## src/rtl/ghr_checkpoint_if.sv

```systemverilog
// Branch allocate/resolve/flush bus plus predictor training outputs of the GHR checkpoint unit.
// The master side is the pipeline front-end and back-end; the slave side is the checkpoint unit.
interface ghr_checkpoint_if #(
    parameter int HIST_BITS = 11,
    parameter int TAG_BITS  = 3
);
    logic                 alloc_valid_i;
    logic                 alloc_taken_i;
    logic                 alloc_ready_o;
    logic [TAG_BITS-1:0]  alloc_tag_o;
    logic [HIST_BITS-1:0] spec_history_o;
    logic                 resolve_valid_i;
    logic [TAG_BITS-1:0]  resolve_tag_i;
    logic                 resolve_taken_i;
    logic                 resolve_mispredict_i;
    logic [31:0]          resolve_pc_i;
    logic                 flush_i;
    logic                 upd_valid_o;
    logic [31:0]          upd_pc_o;
    logic                 upd_taken_o;
    logic [HIST_BITS-1:0] upd_history_o;
    logic [TAG_BITS:0]    occupancy_o;
    logic                 tag_err_o;

    modport master (
        output alloc_valid_i, alloc_taken_i, resolve_valid_i, resolve_tag_i,
               resolve_taken_i, resolve_mispredict_i, resolve_pc_i, flush_i,
        input  alloc_ready_o, alloc_tag_o, spec_history_o, upd_valid_o, upd_pc_o,
               upd_taken_o, upd_history_o, occupancy_o, tag_err_o
    );

    modport slave (
        input  alloc_valid_i, alloc_taken_i, resolve_valid_i, resolve_tag_i,
               resolve_taken_i, resolve_mispredict_i, resolve_pc_i, flush_i,
        output alloc_ready_o, alloc_tag_o, spec_history_o, upd_valid_o, upd_pc_o,
               upd_taken_o, upd_history_o, occupancy_o, tag_err_o
    );
endinterface

```

## src/rtl/ghr_checkpoint_unit.sv

```systemverilog
// Speculative GHR with an in-order checkpoint FIFO; repairs history on mispredict/flush, trains gshare one cycle after resolve.
// Allocation stalls via alloc_ready_o when DEPTH branches are in flight; resolve is never backpressured.
module ghr_checkpoint_unit #(
    parameter int HIST_BITS = 11,
    parameter int DEPTH     = 8,
    parameter int TAG_BITS  = 3
) (
    input  logic                  clk,
    input  logic                  rst_n,
    ghr_checkpoint_if.slave       bus
);
    localparam int                CNT_W   = TAG_BITS + 1;
    localparam logic [TAG_BITS-1:0] PTR_ONE = TAG_BITS'(1);

    logic [HIST_BITS-1:0] spec_hist_q, spec_hist_d;
    logic [HIST_BITS-1:0] cmt_hist_q,  cmt_hist_d;
    logic [TAG_BITS-1:0]  wr_ptr_q,    wr_ptr_d;
    logic [TAG_BITS-1:0]  rd_ptr_q,    rd_ptr_d;
    logic [CNT_W-1:0]     count_q,     count_d;
    logic                 upd_valid_q, upd_valid_d;
    logic [31:0]          upd_pc_q,    upd_pc_d;
    logic                 upd_taken_q, upd_taken_d;
    logic [HIST_BITS-1:0] upd_hist_q,  upd_hist_d;
    logic                 tag_err_q,   tag_err_d;
    logic [HIST_BITS-1:0] ckpt_q [DEPTH];

    logic                 full, empty, res_ok, mispredict, alloc_ok;
    logic [HIST_BITS-1:0] rd_ckpt;

    assign full       = (count_q == CNT_W'(DEPTH));
    assign empty      = (count_q == '0);
    assign res_ok     = bus.resolve_valid_i && !empty;
    assign mispredict = res_ok && bus.resolve_mispredict_i;
    // Anything allocated alongside a flush or mispredict is on the wrong path.
    assign alloc_ok   = bus.alloc_valid_i && !full && !bus.flush_i && !mispredict;
    assign rd_ckpt    = ckpt_q[rd_ptr_q];

    always_comb begin
        spec_hist_d = spec_hist_q;
        cmt_hist_d  = cmt_hist_q;
        wr_ptr_d    = wr_ptr_q;
        rd_ptr_d    = rd_ptr_q;
        count_d     = count_q;
        upd_valid_d = res_ok;
        upd_pc_d    = upd_pc_q;
        upd_taken_d = upd_taken_q;
        upd_hist_d  = upd_hist_q;
        tag_err_d   = tag_err_q;

        if (bus.resolve_valid_i && (empty || (bus.resolve_tag_i != rd_ptr_q)))
            tag_err_d = 1'b1;

        if (res_ok) begin
            cmt_hist_d  = (cmt_hist_q << 1) | HIST_BITS'(bus.resolve_taken_i);
            upd_pc_d    = bus.resolve_pc_i;
            upd_taken_d = bus.resolve_taken_i;
            upd_hist_d  = rd_ckpt;
        end

        if (bus.flush_i) begin
            // Committed history already includes this cycle's resolve, if any.
            spec_hist_d = cmt_hist_d;
            rd_ptr_d    = wr_ptr_q;
            count_d     = '0;
        end else if (mispredict) begin
            spec_hist_d = (rd_ckpt << 1) | HIST_BITS'(bus.resolve_taken_i);
            rd_ptr_d    = rd_ptr_q + PTR_ONE;
            wr_ptr_d    = rd_ptr_q + PTR_ONE;
            count_d     = '0;
        end else begin
            if (alloc_ok) begin
                spec_hist_d = (spec_hist_q << 1) | HIST_BITS'(bus.alloc_taken_i);
                wr_ptr_d    = wr_ptr_q + PTR_ONE;
            end
            if (res_ok)
                rd_ptr_d = rd_ptr_q + PTR_ONE;
            count_d = count_q + CNT_W'(alloc_ok) - CNT_W'(res_ok);
        end
    end

    always_ff @(posedge clk or negedge rst_n) begin
        if (!rst_n) begin
            spec_hist_q <= '0;
            cmt_hist_q  <= '0;
            wr_ptr_q    <= '0;
            rd_ptr_q    <= '0;
            count_q     <= '0;
            upd_valid_q <= 1'b0;
            upd_pc_q    <= '0;
            upd_taken_q <= 1'b0;
            upd_hist_q  <= '0;
            tag_err_q   <= 1'b0;
        end else begin
            spec_hist_q <= spec_hist_d;
            cmt_hist_q  <= cmt_hist_d;
            wr_ptr_q    <= wr_ptr_d;
            rd_ptr_q    <= rd_ptr_d;
            count_q     <= count_d;
            upd_valid_q <= upd_valid_d;
            upd_pc_q    <= upd_pc_d;
            upd_taken_q <= upd_taken_d;
            upd_hist_q  <= upd_hist_d;
            tag_err_q   <= tag_err_d;
        end
    end

    // Checkpoint storage carries no reset; occupancy alone qualifies entries.
    always_ff @(posedge clk) begin
        if (alloc_ok)
            ckpt_q[wr_ptr_q] <= spec_hist_q;
    end

    assign bus.alloc_ready_o  = !full;
    assign bus.alloc_tag_o    = wr_ptr_q;
    assign bus.occupancy_o    = count_q;
    assign bus.spec_history_o = spec_hist_q;
    assign bus.upd_valid_o    = upd_valid_q;
    assign bus.upd_pc_o       = upd_pc_q;
    assign bus.upd_taken_o    = upd_taken_q;
    assign bus.upd_history_o  = upd_hist_q;
    assign bus.tag_err_o      = tag_err_q;
endmodule

```

## src/flat_wrapper.sv

```systemverilog
// flat-port wrapper written by rule: the top's interface ports become plain ports
module ghr_checkpoint_unit_flat 
#(
    parameter int HIST_BITS = 11,
    parameter int DEPTH     = 8,
    parameter int TAG_BITS  = 3
)
  (clk, rst_n, bus_alloc_valid_i, bus_alloc_taken_i, bus_resolve_valid_i, bus_resolve_tag_i, bus_resolve_taken_i, bus_resolve_mispredict_i, bus_resolve_pc_i, bus_flush_i, bus_alloc_ready_o, bus_alloc_tag_o, bus_spec_history_o, bus_upd_valid_o, bus_upd_pc_o, bus_upd_taken_o, bus_upd_history_o, bus_occupancy_o, bus_tag_err_o);
  ghr_checkpoint_if #(.HIST_BITS(HIST_BITS), .TAG_BITS(TAG_BITS)) bus_i ();
  input  logic clk;
  input  logic rst_n;
  input wire logic [$bits(bus_i.alloc_valid_i)-1:0] bus_alloc_valid_i;
  input wire logic [$bits(bus_i.alloc_taken_i)-1:0] bus_alloc_taken_i;
  input wire logic [$bits(bus_i.resolve_valid_i)-1:0] bus_resolve_valid_i;
  input wire logic [$bits(bus_i.resolve_tag_i)-1:0] bus_resolve_tag_i;
  input wire logic [$bits(bus_i.resolve_taken_i)-1:0] bus_resolve_taken_i;
  input wire logic [$bits(bus_i.resolve_mispredict_i)-1:0] bus_resolve_mispredict_i;
  input wire logic [$bits(bus_i.resolve_pc_i)-1:0] bus_resolve_pc_i;
  input wire logic [$bits(bus_i.flush_i)-1:0] bus_flush_i;
  output wire logic [$bits(bus_i.alloc_ready_o)-1:0] bus_alloc_ready_o;
  output wire logic [$bits(bus_i.alloc_tag_o)-1:0] bus_alloc_tag_o;
  output wire logic [$bits(bus_i.spec_history_o)-1:0] bus_spec_history_o;
  output wire logic [$bits(bus_i.upd_valid_o)-1:0] bus_upd_valid_o;
  output wire logic [$bits(bus_i.upd_pc_o)-1:0] bus_upd_pc_o;
  output wire logic [$bits(bus_i.upd_taken_o)-1:0] bus_upd_taken_o;
  output wire logic [$bits(bus_i.upd_history_o)-1:0] bus_upd_history_o;
  output wire logic [$bits(bus_i.occupancy_o)-1:0] bus_occupancy_o;
  output wire logic [$bits(bus_i.tag_err_o)-1:0] bus_tag_err_o;
  assign bus_i.alloc_valid_i = bus_alloc_valid_i;
  assign bus_i.alloc_taken_i = bus_alloc_taken_i;
  assign bus_i.resolve_valid_i = bus_resolve_valid_i;
  assign bus_i.resolve_tag_i = bus_resolve_tag_i;
  assign bus_i.resolve_taken_i = bus_resolve_taken_i;
  assign bus_i.resolve_mispredict_i = bus_resolve_mispredict_i;
  assign bus_i.resolve_pc_i = bus_resolve_pc_i;
  assign bus_i.flush_i = bus_flush_i;
  assign bus_alloc_ready_o = bus_i.alloc_ready_o;
  assign bus_alloc_tag_o = bus_i.alloc_tag_o;
  assign bus_spec_history_o = bus_i.spec_history_o;
  assign bus_upd_valid_o = bus_i.upd_valid_o;
  assign bus_upd_pc_o = bus_i.upd_pc_o;
  assign bus_upd_taken_o = bus_i.upd_taken_o;
  assign bus_upd_history_o = bus_i.upd_history_o;
  assign bus_occupancy_o = bus_i.occupancy_o;
  assign bus_tag_err_o = bus_i.tag_err_o;
  ghr_checkpoint_unit #(.HIST_BITS(HIST_BITS), .DEPTH(DEPTH), .TAG_BITS(TAG_BITS)) u_core (.clk(clk), .rst_n(rst_n), .bus(bus_i));
endmodule
```

## config.mk

```make
export PLATFORM = asap7
export DESIGN_NAME = ghr_checkpoint_unit_flat
export DESIGN_NICKNAME = d
export VERILOG_FILES = /design/src/rtl/ghr_checkpoint_if.sv /design/src/rtl/ghr_checkpoint_unit.sv /design/src/flat_wrapper.sv
export SDC_FILE = /design/constraint.sdc
export NUM_CORES = 1
export LEC_CHECK = 0
export BUFFER_PORTS_ARGS = -buffer_cell BUFx2_ASAP7_75t_R
export CORE_MARGIN = 2
export CORE_UTILIZATION = 55
export CORNER = TC
export CTS_CLUSTER_DIAMETER = 8
export CTS_CLUSTER_SIZE = 40
export DETAILED_ROUTE_END_ITERATION = 10
export PLACE_DENSITY_LB_ADDON = 0.05
export SLEW_MARGIN = 20
export SYNTH_ARGS = -nofsm -noshare
export SYNTH_HDL_FRONTEND = slang
export SYNTH_SLANG_ARGS = --single-unit
```

## constraint.sdc

```tcl
# times in ps, capacitances in fF
create_clock -name clk -period 450 [get_ports clk]
set_clock_uncertainty 15 [all_clocks]
set_input_delay 22.5 -clock clk [delete_from_list [all_inputs] [get_ports clk]]
set_output_delay 22.5 -clock clk [all_outputs]
set_load 0.5 [all_outputs]
```

==> flow_summary_export.csv, run 1 <==
group,metric,value,unit
synth,post-synth-top-area-cell,"DFFASRHQNx1",
finish,layout_commonest_cell,"BUFx2",
synth,synth.top_cell.area_share,25.5,%
timing,worst_pin_slew,235,ps
hold_path,holdPathEnd,"u_core.bus.alloc_tag_o[2]$_DFFE_PN0P_",
cts,clk_pin_slew_worst_paths,17,ps
synth,yosys-top-cells-area,"DFFASRHQNx1 25%, DFFHQNx1 22%, AND2x2 8.2%",
power_and_ir_drop,p_leak,116,nW
drt,initialDrtViolationCount,221,
timing,hold_violations,0,
floorplanning,die_area,343,µm²
global_route,grt_max_degree,91,
drt,wl,2.62,mm
global_route,grt_pass1_vias,7649,
cts,cts_tree,"built",
power_and_ir_drop,power.density,16100,nW/µm²
placement,place_congestion,0.559,
timing,max_freq,2630,MHz
synth,synth_cell_types,35,
cts,cts_setup_buffers,0,
cts,clockBufferDepth,2,
worst_setup_path,cp.required,500,ps
placement,numPortBuffers,107,
drt,num_vias,8427,
cts,cts.sinks,166,
cts,root_buffer,"BUFx4",
power_and_ir_drop,power.total,2.27,mW
worst_setup_path,start_kind,"flop",
timing,rsz0062_at_grt,"no",
cts,numCtsBuffers,17,
finish,area_delta_synth_final,21.4,%
synth,synth_seq_cells,166,
drt,drc,0,
drt,drt_pass1_iterations,4,
floorplanning,die_h,18.5,µm
drt,viasPerCell,6.83,
worst_setup_path,cp-end-kind,"flop",
status,status,"complete, no violations",
worst_setup_path,rrSetupSlack,70,ps
worst_setup_path,arrival,430,ps
synth,synthCells,844,
cts,clk_latency,85,ps
job,cap_violations,0,
hold_path,worstHoldStart,"bus_resolve_mispredict_i",
floorplanning,fp.dieW,18.5,µm
worst_setup_path,critPathMaxFanout,37,
timing,slew_violations,0,
finish,nets,1160,
hold_path,hold_depth,6,
synth,syn_area,116,µm²
placement,postPlaceCellArea,126,µm²
worst_setup_path,r2r-end,"u_core.bus.spec_history_o[0]$_DFFE_PN0P_",
worst_setup_path,crit_type,"flop to flop",
synth,syn_area_per_cell,0.138,µm²
synth,ys_seq_area_share,47.6,%
finish,num_antenna_cells,0,
worst_setup_path,reg2regPathDepth,8,
timing,post-route-min-period,380,ps
synth,ys_warn_count,1,
drt,wire_per_inst,2.12,µm
drt,ant_nets,0,
power_and_ir_drop,ir_worst_vdd,4470,µV
global_route,grt_pass1_wl,4.06,mm
worst_setup_path,reg2reg_from,"u_core.bus.occupancy_o[3]$_DFF_PN0_",
timing,finalSetupTns,0,ps
floorplanning,core_area,207,µm²
cts,cts_hold_buf,116,
timing,timing.final.crit_share,84.3,%
global_route,grtUsageTotal,9.25,%
cts,h-tree-depth,4,
timing,final-setup-viol-count,0,
timing,max_slew_margin,26.5,%
placement,dpl.hpwl,1.76,mm
hold_path,hp-class,"primary input to flop",
finish,layout_common_cells,"226 x BUFx2, 116 x INVx1, 109 x AND2x2",
global_route,overflow,0,
floorplanning,start_util,56.0,%
finish,design_area,141,µm²
floorplanning,boundaryPins,108,
finish,drive_gt1_share,47.3,%
floorplanning,rows,53,
-- worst max-delay path, stage by stage, from the launching register on --
cell and delay [ps]:
DFFASRHQNx1 81, AND4x1 49, OR2x2 42, BUFx3 57, NOR2x1 20, BUFx2 27
AOI21x1 15, AO221x1 31, BUFx2 18
-- state kept, by name (all words and copies together) (netlist names) --
| register | flops |
|---|---|
| u_core.ckpt_q | 88 |
| u_core.rd_ptr_q | 3 |
| u_core.bus.tag_err_o | 1 |
| u_core.bus.upd_valid_o | 1 |
| u_core.bus.upd_history_o | 11 |
| u_core.bus.alloc_tag_o | 3 |
| u_core.bus.upd_pc_o | 32 |
| u_core.bus.occupancy_o | 4 |
| u_core.cmt_hist_q | 11 |
| u_core.bus.upd_taken_o | 1 |
| u_core.bus.spec_history_o | 11 |
-- where the power goes --
part | leakage [nW] | internal (mW) | total, mW | switching [mW]
Combinational | 73.0 | 0.480 | 0.925 | 0.445
Sequential | 33.7 | 0.776 | 0.907 | 0.130
Clock | 8.93 | 0.269 | 0.435 | 0.166
-- final cells by class --
type                    count  area, µm²
fillers                  1062       66.2
flip-flops and latches    166       55.2
multi-input cells         507       50.9
repair buffers            230       17.2
clock buffers              26       5.69
inverters                 116       5.10
tie cells                  78       3.41
well taps                 106       3.09
clock inverters             5      0.335
-- per-layer routing --
layer,GRT usage [%],wire length (µm),vias up
M5,2.37,75,0
M4,2.69,235,85
M6,0,0,0
M3,18.7,1300,487
M7,0,0,-
M2,21.2,1010,4616
M1,-,-,3239
-- synth_stat cells --
master and number:
OR4x1 18, BUFx2 39, INVx1 115, OAI21x1 1
AO221x1 11, AND5x1 4, XNOR2x2 8, XOR2x2 1
AO21x1 53, NAND2x1 50, OA21x2 60, OA211x2 45
OR3x1 6, NAND3x1 2, AOI22x1 2, BUFx6f 7
AOI21x1 57, BUFx12f 1, AND3x1 6, NOR2x1 7
DFFHQNx1 88, TIEHIx1 1, NAND2x2 1, OR2x6 1
AO32x1 10, AND2x2 109, NOR2x2 1, OR2x2 47
AND4x1 4, OR5x1 2, FAx1 1, BUFx3 5
DFFASRHQNx1 78, BUFx4f 2, INVx3 1
-- worst max path at each step --
stage / startpoint / endpoint / slack (ps) / cells past startpoint
final: u_core.bus.occupancy_o[3]$_DFF_PN0_ / u_core.bus.spec_history_o[0]$_DFFE_PN0P_ / 70 / 8
after global routing: u_core.bus.occupancy_o[3]$_DFF_PN0_ / u_core.bus.spec_history_o[0]$_DFFE_PN0P_ / 61 / 8
after CTS: u_core.bus.occupancy_o[3]$_DFF_PN0_ / u_core.bus.spec_history_o[0]$_DFFE_PN0P_ / 69 / 8
after detailed placement: u_core.bus.occupancy_o[3]$_DFF_PN0_ / u_core.bus.spec_history_o[0]$_DFFE_PN0P_ / 96 / 6
after global placement: u_core.bus.occupancy_o[3]$_DFF_PN0_ / u_core.ckpt_q[5][6]$_DFFE_PP_ / 100 / 6
after floorplan: u_core.bus.occupancy_o[0]$_DFF_PN0_ / u_core.bus.occupancy_o[2]$_DFF_PN0_ / 93 / 11
-- stage by stage --
stage                     utilization [%]  cells  hold WS (ps)  worst slack [ps]
final                                68.1   1234          5.29              70.5
after global routing                 68.1   1234        0.0216              60.6
after CTS                            68.0   1232         0.581              68.7
after detailed placement             60.9   1085          37.9              95.7
after global placement               60.9   1085          38.3              99.6
after floorplan                         -    921         -13.7              93.0
-- cells by family (layout without fill, tap and decap cells) --
logic type	count (synthesis)	after routing	synth area share, %
and+or+nand+nor	258	258	20.2
other	1	78	0.0377
adders and majority gates	1	1	0.176
DFF	166	166	47.6
xor gates and xnor gates	9	9	1.24
AOI/OAI and AO/OA	239	239	22.3
buffers and inverters	170	377	8.53
(Power assumes the default switching activity.)
==> inputs of run 2 (changes only) <==
clock period = 359 ps   (was 450 ps; I/O delays follow)
==> flow_summary_export.csv, run 2 (synthesis results as in run 1) <==
group,metric,value,unit
status,status,"finished with violations",
status,violations,"negative hold slack",
job,cap_violations,0,
drt,drt_pass1_iterations,4,
drt,ant_nets,0,
worst_setup_path,endpoint,"u_core.bus.spec_history_o[10]$_DFFE_PN0P_",
cts,h-tree-depth,4,
floorplanning,die_h,18.5,µm
worst_setup_path,cp-end-kind,"flop",
finish,multi_input_area,50.9,µm²
power_and_ir_drop,p_sw,943,µW
drt,viasPerCell,6.81,
global_route,grt_pass1_wl,4.16,mm
cts,clockBufferDepth,2,
power_and_ir_drop,p_leak,117,nW
power_and_ir_drop,ir_worst_vdd,5320,µV
cts,numCtsBuffers,17,
timing,hold_violations,1,
timing,worst_pin_slew,141,ps
worst_setup_path,reg2regPathDepth,7,
worst_setup_path,crit_start,"u_core.bus.occupancy_o[0]$_DFF_PN0_",
placement,dpl.hpwl,1.83,mm
finish,design_area,142,µm²
worst_setup_path,cp.required,408,ps
cts,cts_setup_buffers,0,
worst_setup_path,arrival,392,ps
hold_path,hp-class,"primary input to async pin",
drt,dr.max_layer_used,"M5",
cts,cts.sinks,166,
global_route,overflow,0,
floorplanning,core_area,207,µm²
finish,fill_cells,1088,
placement,postPlaceCellArea,128,µm²
global_route,grtUsageTotal,9.48,%
power_and_ir_drop,switching_share,33.3,%
timing,finalSetupTns,0,ps
worst_setup_path,r2r-end,"u_core.bus.spec_history_o[10]$_DFFE_PN0P_",
cts,clk_latency,86,ps
drt,wire_per_inst,2.14,µm
worst_setup_path,reg2reg_from,"u_core.bus.occupancy_o[0]$_DFF_PN0_",
finish,layout_commonest_cell,"BUFx2",
floorplanning,rows,53,
drt,drc,0,
finish,largest_register_ff_count,88,
drt,num_vias,8552,
power_and_ir_drop,p_comb_share,42.2,%
timing,final-setup-viol-count,0,
power_and_ir_drop,power.density,19900,nW/µm²
drt,initialDrtViolationCount,256,
drt,wl,2.69,mm
finish,drive_gt1_share,48.4,%
floorplanning,die_area,343,µm²
finish,num_antenna_cells,0,
timing,rsz0062_at_grt,"no",
cts,root_buffer,"BUFx4",
timing,post-route-min-period,344,ps
global_route,grt_max_degree,58,
power_and_ir_drop,intPower,1.89,mW
timing,timing.final.crit_share,95.7,%
worst_setup_path,rrSetupSlack,15,ps
floorplanning,start_util,56.0,%
cts,cts_tree,"built",
power_and_ir_drop,p_seq_share,40.0,%
placement,place_congestion,0.554,
timing,whs,-0.326,ps
finish,top_register,"u_core.ckpt_q",
floorplanning,boundaryPins,108,
cts,clk_pin_slew_worst_paths,18,ps
worst_setup_path,crit_type,"flop to flop",
drt,wl_m2,997,µm
power_and_ir_drop,clkPwrFrac,17.8,%
global_route,grt_pass1_vias,7804,
timing,slew_violations,0,
worst_setup_path,start_kind,"flop",
timing,max_freq,2910,MHz
worst_setup_path,critPathMaxFanout,57,
finish,nets,1181,
drt,wl_m4,235,µm
floorplanning,fp.dieW,18.5,µm
timing,max_slew_margin,55.8,%
drt,wl_m3,1.39,mm
finish,ff_latch_area,55.2,µm²
finish,area_delta_synth_final,22.4,%
placement,numPortBuffers,107,
finish,layout_common_cells,"233 x BUFx2, 116 x INVx1, 109 x AND2x2",
run 2: cell types whose count changed in the layout (fill, tap and decap cells not counted):
cell / delta
INVx5: +1
AND4x1: -1
BUFx4: -1
BUFx2: +7
BUFx4f: +1
BUFx3: +15
BUFx24: -2
BUFx8: -1
AND4x2: +1
BUFx6f: +2
run 2: stage by stage:
step	setup slack [ps]	power [mW]	utilization (%)	std cells
2_1_floorplan	2.00	2.05	-	921
3_3_place_gp	26.8	2.29	61.6	1101
3_5_place_dp	22.5	2.30	61.6	1101
4_1_cts	15.7	2.84	68.6	1256
5_1_grt	9.14	2.92	68.6	1256
6_report	15.4	2.83	68.6	1256
run 2: layout make-up:
cell class | count | share of cell area (%)
Clock buffer | 26 | 3.59
Clock inverter | 6 | 0.308
Inverter | 116 | 3.59
Multi-Input combinational cell | 507 | 35.8
Sequential cell | 166 | 38.9
Tap cell | 106 | 2.17
Tie cell | 78 | 2.40
Timing Repair Buffer | 251 | 13.3
run 2: power by group through the flow:
stage	clock network [mW]	registers, mW	logic (mW)
final	0.505	1.13	1.20
after global routing	0.523	1.15	1.25
after CTS	0.506	1.14	1.19
after detailed placement	0	1.15	1.15
after global placement	0	1.15	1.14
after floorplan	0	1.11	0.936
run 2: worst max-delay path: stages (launching register included):
cell and delay [ps]:
DFFASRHQNx1 68, AND4x2 54, OR2x2 38, INVx3 12
BUFx6f 35, AOI21x1 28, AO32x1 30, AO221x1 21
run 2: layer usage:
metal	global-route usage, %	up-vias
M4	2.71	84
M3	20.0	501
M1	-	3282
M7	0	-
M6	0	0
M2	21.1	4685
M5	2.11	0
run 2: how the worst min path moves through the flow:
stage,cells after the start,from,slack (ps),endpoint
after floorplan,0,rst_n,-18,u_core.bus.alloc_tag_o[0]$_DFFE_PN0P_
after global placement,1,rst_n,33,u_core.bus.upd_pc_o[19]$_DFFE_PN0P_
after detailed placement,1,rst_n,33,u_core.bus.upd_pc_o[19]$_DFFE_PN0P_
after CTS,6,bus_resolve_pc_i[25],2,u_core.bus.upd_pc_o[25]$_DFFE_PN0P_
after global routing,6,bus_resolve_pc_i[19],0.08,u_core.bus.upd_pc_o[19]$_DFFE_PN0P_
final,6,rst_n,-0.3,u_core.cmt_hist_q[10]$_DFF_PN0_
run 2: timing repair:
item,CTS,global route
gates resized for setup,0,1
hold buffers,123,0
endpoints found under the hold margin,93,0
endpoints found under the setup margin,0,1
==> inputs of run 3 (changes only) <==
CORE_MARGIN = 1   (was 2)
TNS_END_PERCENT = 20   (was default)
==> flow_summary_export.csv, run 3 (synthesis results as in run 1) <==
group,metric,value,unit
floorplanning,rows,53,
drt,ant_nets,0,
finish,drive_gt1_share,48.3,%
finish,final_util,68.6,%
cts,cts.sinks,166,
timing,max_freq,2910,MHz
worst_setup_path,reg2regPathDepth,6,
global_route,grt_pass1_wl,4.01,mm
timing,finalSetupTns,0,ps
global_route,busiest_layer,"M2",
global_route,grt_util_m3,24.5,%
power_and_ir_drop,power.density,19800,nW/µm²
finish,largest_register_ff_count,88,
floorplanning,start_util,56.0,%
finish,top_register,"u_core.ckpt_q",
hold_path,holdPathEnd,"u_core.bus.alloc_tag_o[1]$_DFFE_PN0P_",
floorplanning,core_area,207,µm²
worst_setup_path,critPathMaxFanout,11,
finish,num_antenna_cells,0,
drt,num_vias,8529,
worst_setup_path,arrival,398,ps
floorplanning,die_area,273,µm²
cts,clk_latency,85,ps
worst_setup_path,crit_type,"flop to flop",
timing,timing.final.crit_share,95.6,%
worst_setup_path,start_kind,"flop",
finish,fill_cells,1045,
drt,viasPerCell,6.80,
finish,multi_input_area,50.9,µm²
job,cap_violations,0,
placement,place_congestion,0.554,
global_route,grtUsagem4,3.34,%
placement,dpl.cell_count,1096,
placement,postPlaceCellArea,127,µm²
global_route,gr-usage-m2,26.9,%
drt,drc,0,
global_route,grt_max_degree,95,
floorplanning,die_h,16.5,µm
power_and_ir_drop,p_leak,117,nW
drt,wl,2.56,mm
worst_setup_path,rrSetupSlack,16,ps
hold_path,hold_depth,6,
status,status,"complete, no violations",
cts,h-tree-depth,4,
cts,cts_tree,"built",
global_route,grt_pass1_vias,7798,
drt,wl_m2,959,µm
cts,clockBufferDepth,2,
placement,dpl.hpwl,1.68,mm
finish,ff_latch_area,55.2,µm²
worst_setup_path,cp-end-kind,"flop",
finish,instances_no_fill,1254,
worst_setup_path,reg2reg_from,"u_core.bus.occupancy_o[1]$_DFF_PN0_",
timing,max_slew_margin,47.5,%
drt,drt_pass1_iterations,5,
power_and_ir_drop,power.total,2.82,mW
hold_path,worstHoldStart,"bus_alloc_valid_i",
worst_setup_path,cp.required,414,ps
finish,design_area,142,µm²
hold_path,hp-class,"primary input to flop",
finish,area_delta_synth_final,22.3,%
global_route,grtUsageTotal,11.8,%
cts,root_buffer,"BUFx4",
drt,wire_per_inst,2.04,µm
timing,rsz0062_at_grt,"no",
timing,worst_pin_slew,168,ps
drt,wl_m4,232,µm
floorplanning,boundaryPins,108,
timing,slew_violations,0,
power_and_ir_drop,ir_worst_vdd,7810,µV
cts,numCtsBuffers,17,
drt,initialDrtViolationCount,269,
global_route,overflow,0,
worst_setup_path,r2r-end,"u_core.ckpt_q[5][7]$_DFFE_PP_",
placement,numPortBuffers,107,
timing,final-setup-viol-count,0,
timing,hold_violations,0,
finish,layout_commonest_cell,"BUFx2",
drt,wl_m3,1.31,mm
floorplanning,fp.dieW,16.5,µm
timing,post-route-min-period,343,ps
finish,nets,1179,
finish,layout_common_cells,"237 x BUFx2, 116 x INVx1, 109 x AND2x2",
cts,clk_pin_slew_worst_paths,17,ps
-- run 3: changes by cell type in the layout (fill, tap and decap cells not counted) --
cell | previous run | this run
BUFx2 | 233 | 237
BUFx6f | 4 | 2
BUFx24 | 2 | 3
INVx3 | 5 | 6
BUFx10 | 18 | 17
BUFx4f | 2 | 1
BUFx3 | 17 | 13
-- run 3: routing by layer --
metal	share of wire, %	up-vias
M5	2.5	2
M3	51	474
M6	0.039	0
M4	9.0	86
M1	-	3278
M7	0	-
M2	37	4689
-- run 3: through the flow --
step / hold slack [ps] / setup WS, ps
2_1_floorplan: -18.2 / 2.00
3_5_place_dp: 27.7 / 16.4
4_1_cts: 0.314 / 14.9
5_1_grt: 0.470 / 3.59
3_3_place_gp: 26.7 / 20.8
6_report: 4.44 / 15.7
-- run 3: worst max path at each step --
stage,end,start,cells past startpoint
2_1_floorplan,u_core.bus.occupancy_o[2]$_DFF_PN0_,u_core.bus.occupancy_o[0]$_DFF_PN0_,11
5_1_grt,u_core.bus.spec_history_o[8]$_DFFE_PN0P_,u_core.bus.occupancy_o[0]$_DFF_PN0_,7
3_5_place_dp,u_core.ckpt_q[5][9]$_DFFE_PP_,u_core.bus.occupancy_o[0]$_DFF_PN0_,5
4_1_cts,u_core.ckpt_q[5][6]$_DFFE_PP_,u_core.bus.occupancy_o[0]$_DFF_PN0_,5
3_3_place_gp,u_core.ckpt_q[5][7]$_DFFE_PP_,u_core.bus.occupancy_o[0]$_DFF_PN0_,5
6_report,u_core.ckpt_q[5][7]$_DFFE_PP_,u_core.bus.occupancy_o[1]$_DFF_PN0_,6
-- run 3: what timing repair did --
item                                    in CTS  in global routing
setup buffers                                0                  0
gates resized for setup                      0                  1
hold buffers                               126                  0
hold endpoints to repair                    86                  0
endpoints found under the setup margin       0                  4
-- run 3: where the power goes --
part | internal (mW) | switching (mW) | total (mW) | leakage, nW
logic | 0.621 | 0.575 | 1.20 | 75.5
registers | 0.973 | 0.156 | 1.13 | 33.7
clock network | 0.285 | 0.207 | 0.492 | 7.72
-- run 3: worst max-delay path, cell delays in order, from the launching register on --
cell         delay, ps
DFFASRHQNx1         62
BUFx3               28
NAND3x1             27
OA21x2              47
AND2x2              33
AND4x1              71
OA21x2              38
-- run 3: cell type report --
cell class              instances  area share [%]
flip-flops and latches        166            38.9
multi-input cells             507            35.9
repair buffers                249            13.3
inverters                     116            3.59
clock buffers                  25            3.42
tie cells                      78            2.40
well taps                     106            2.18
clock inverters                 7           0.359
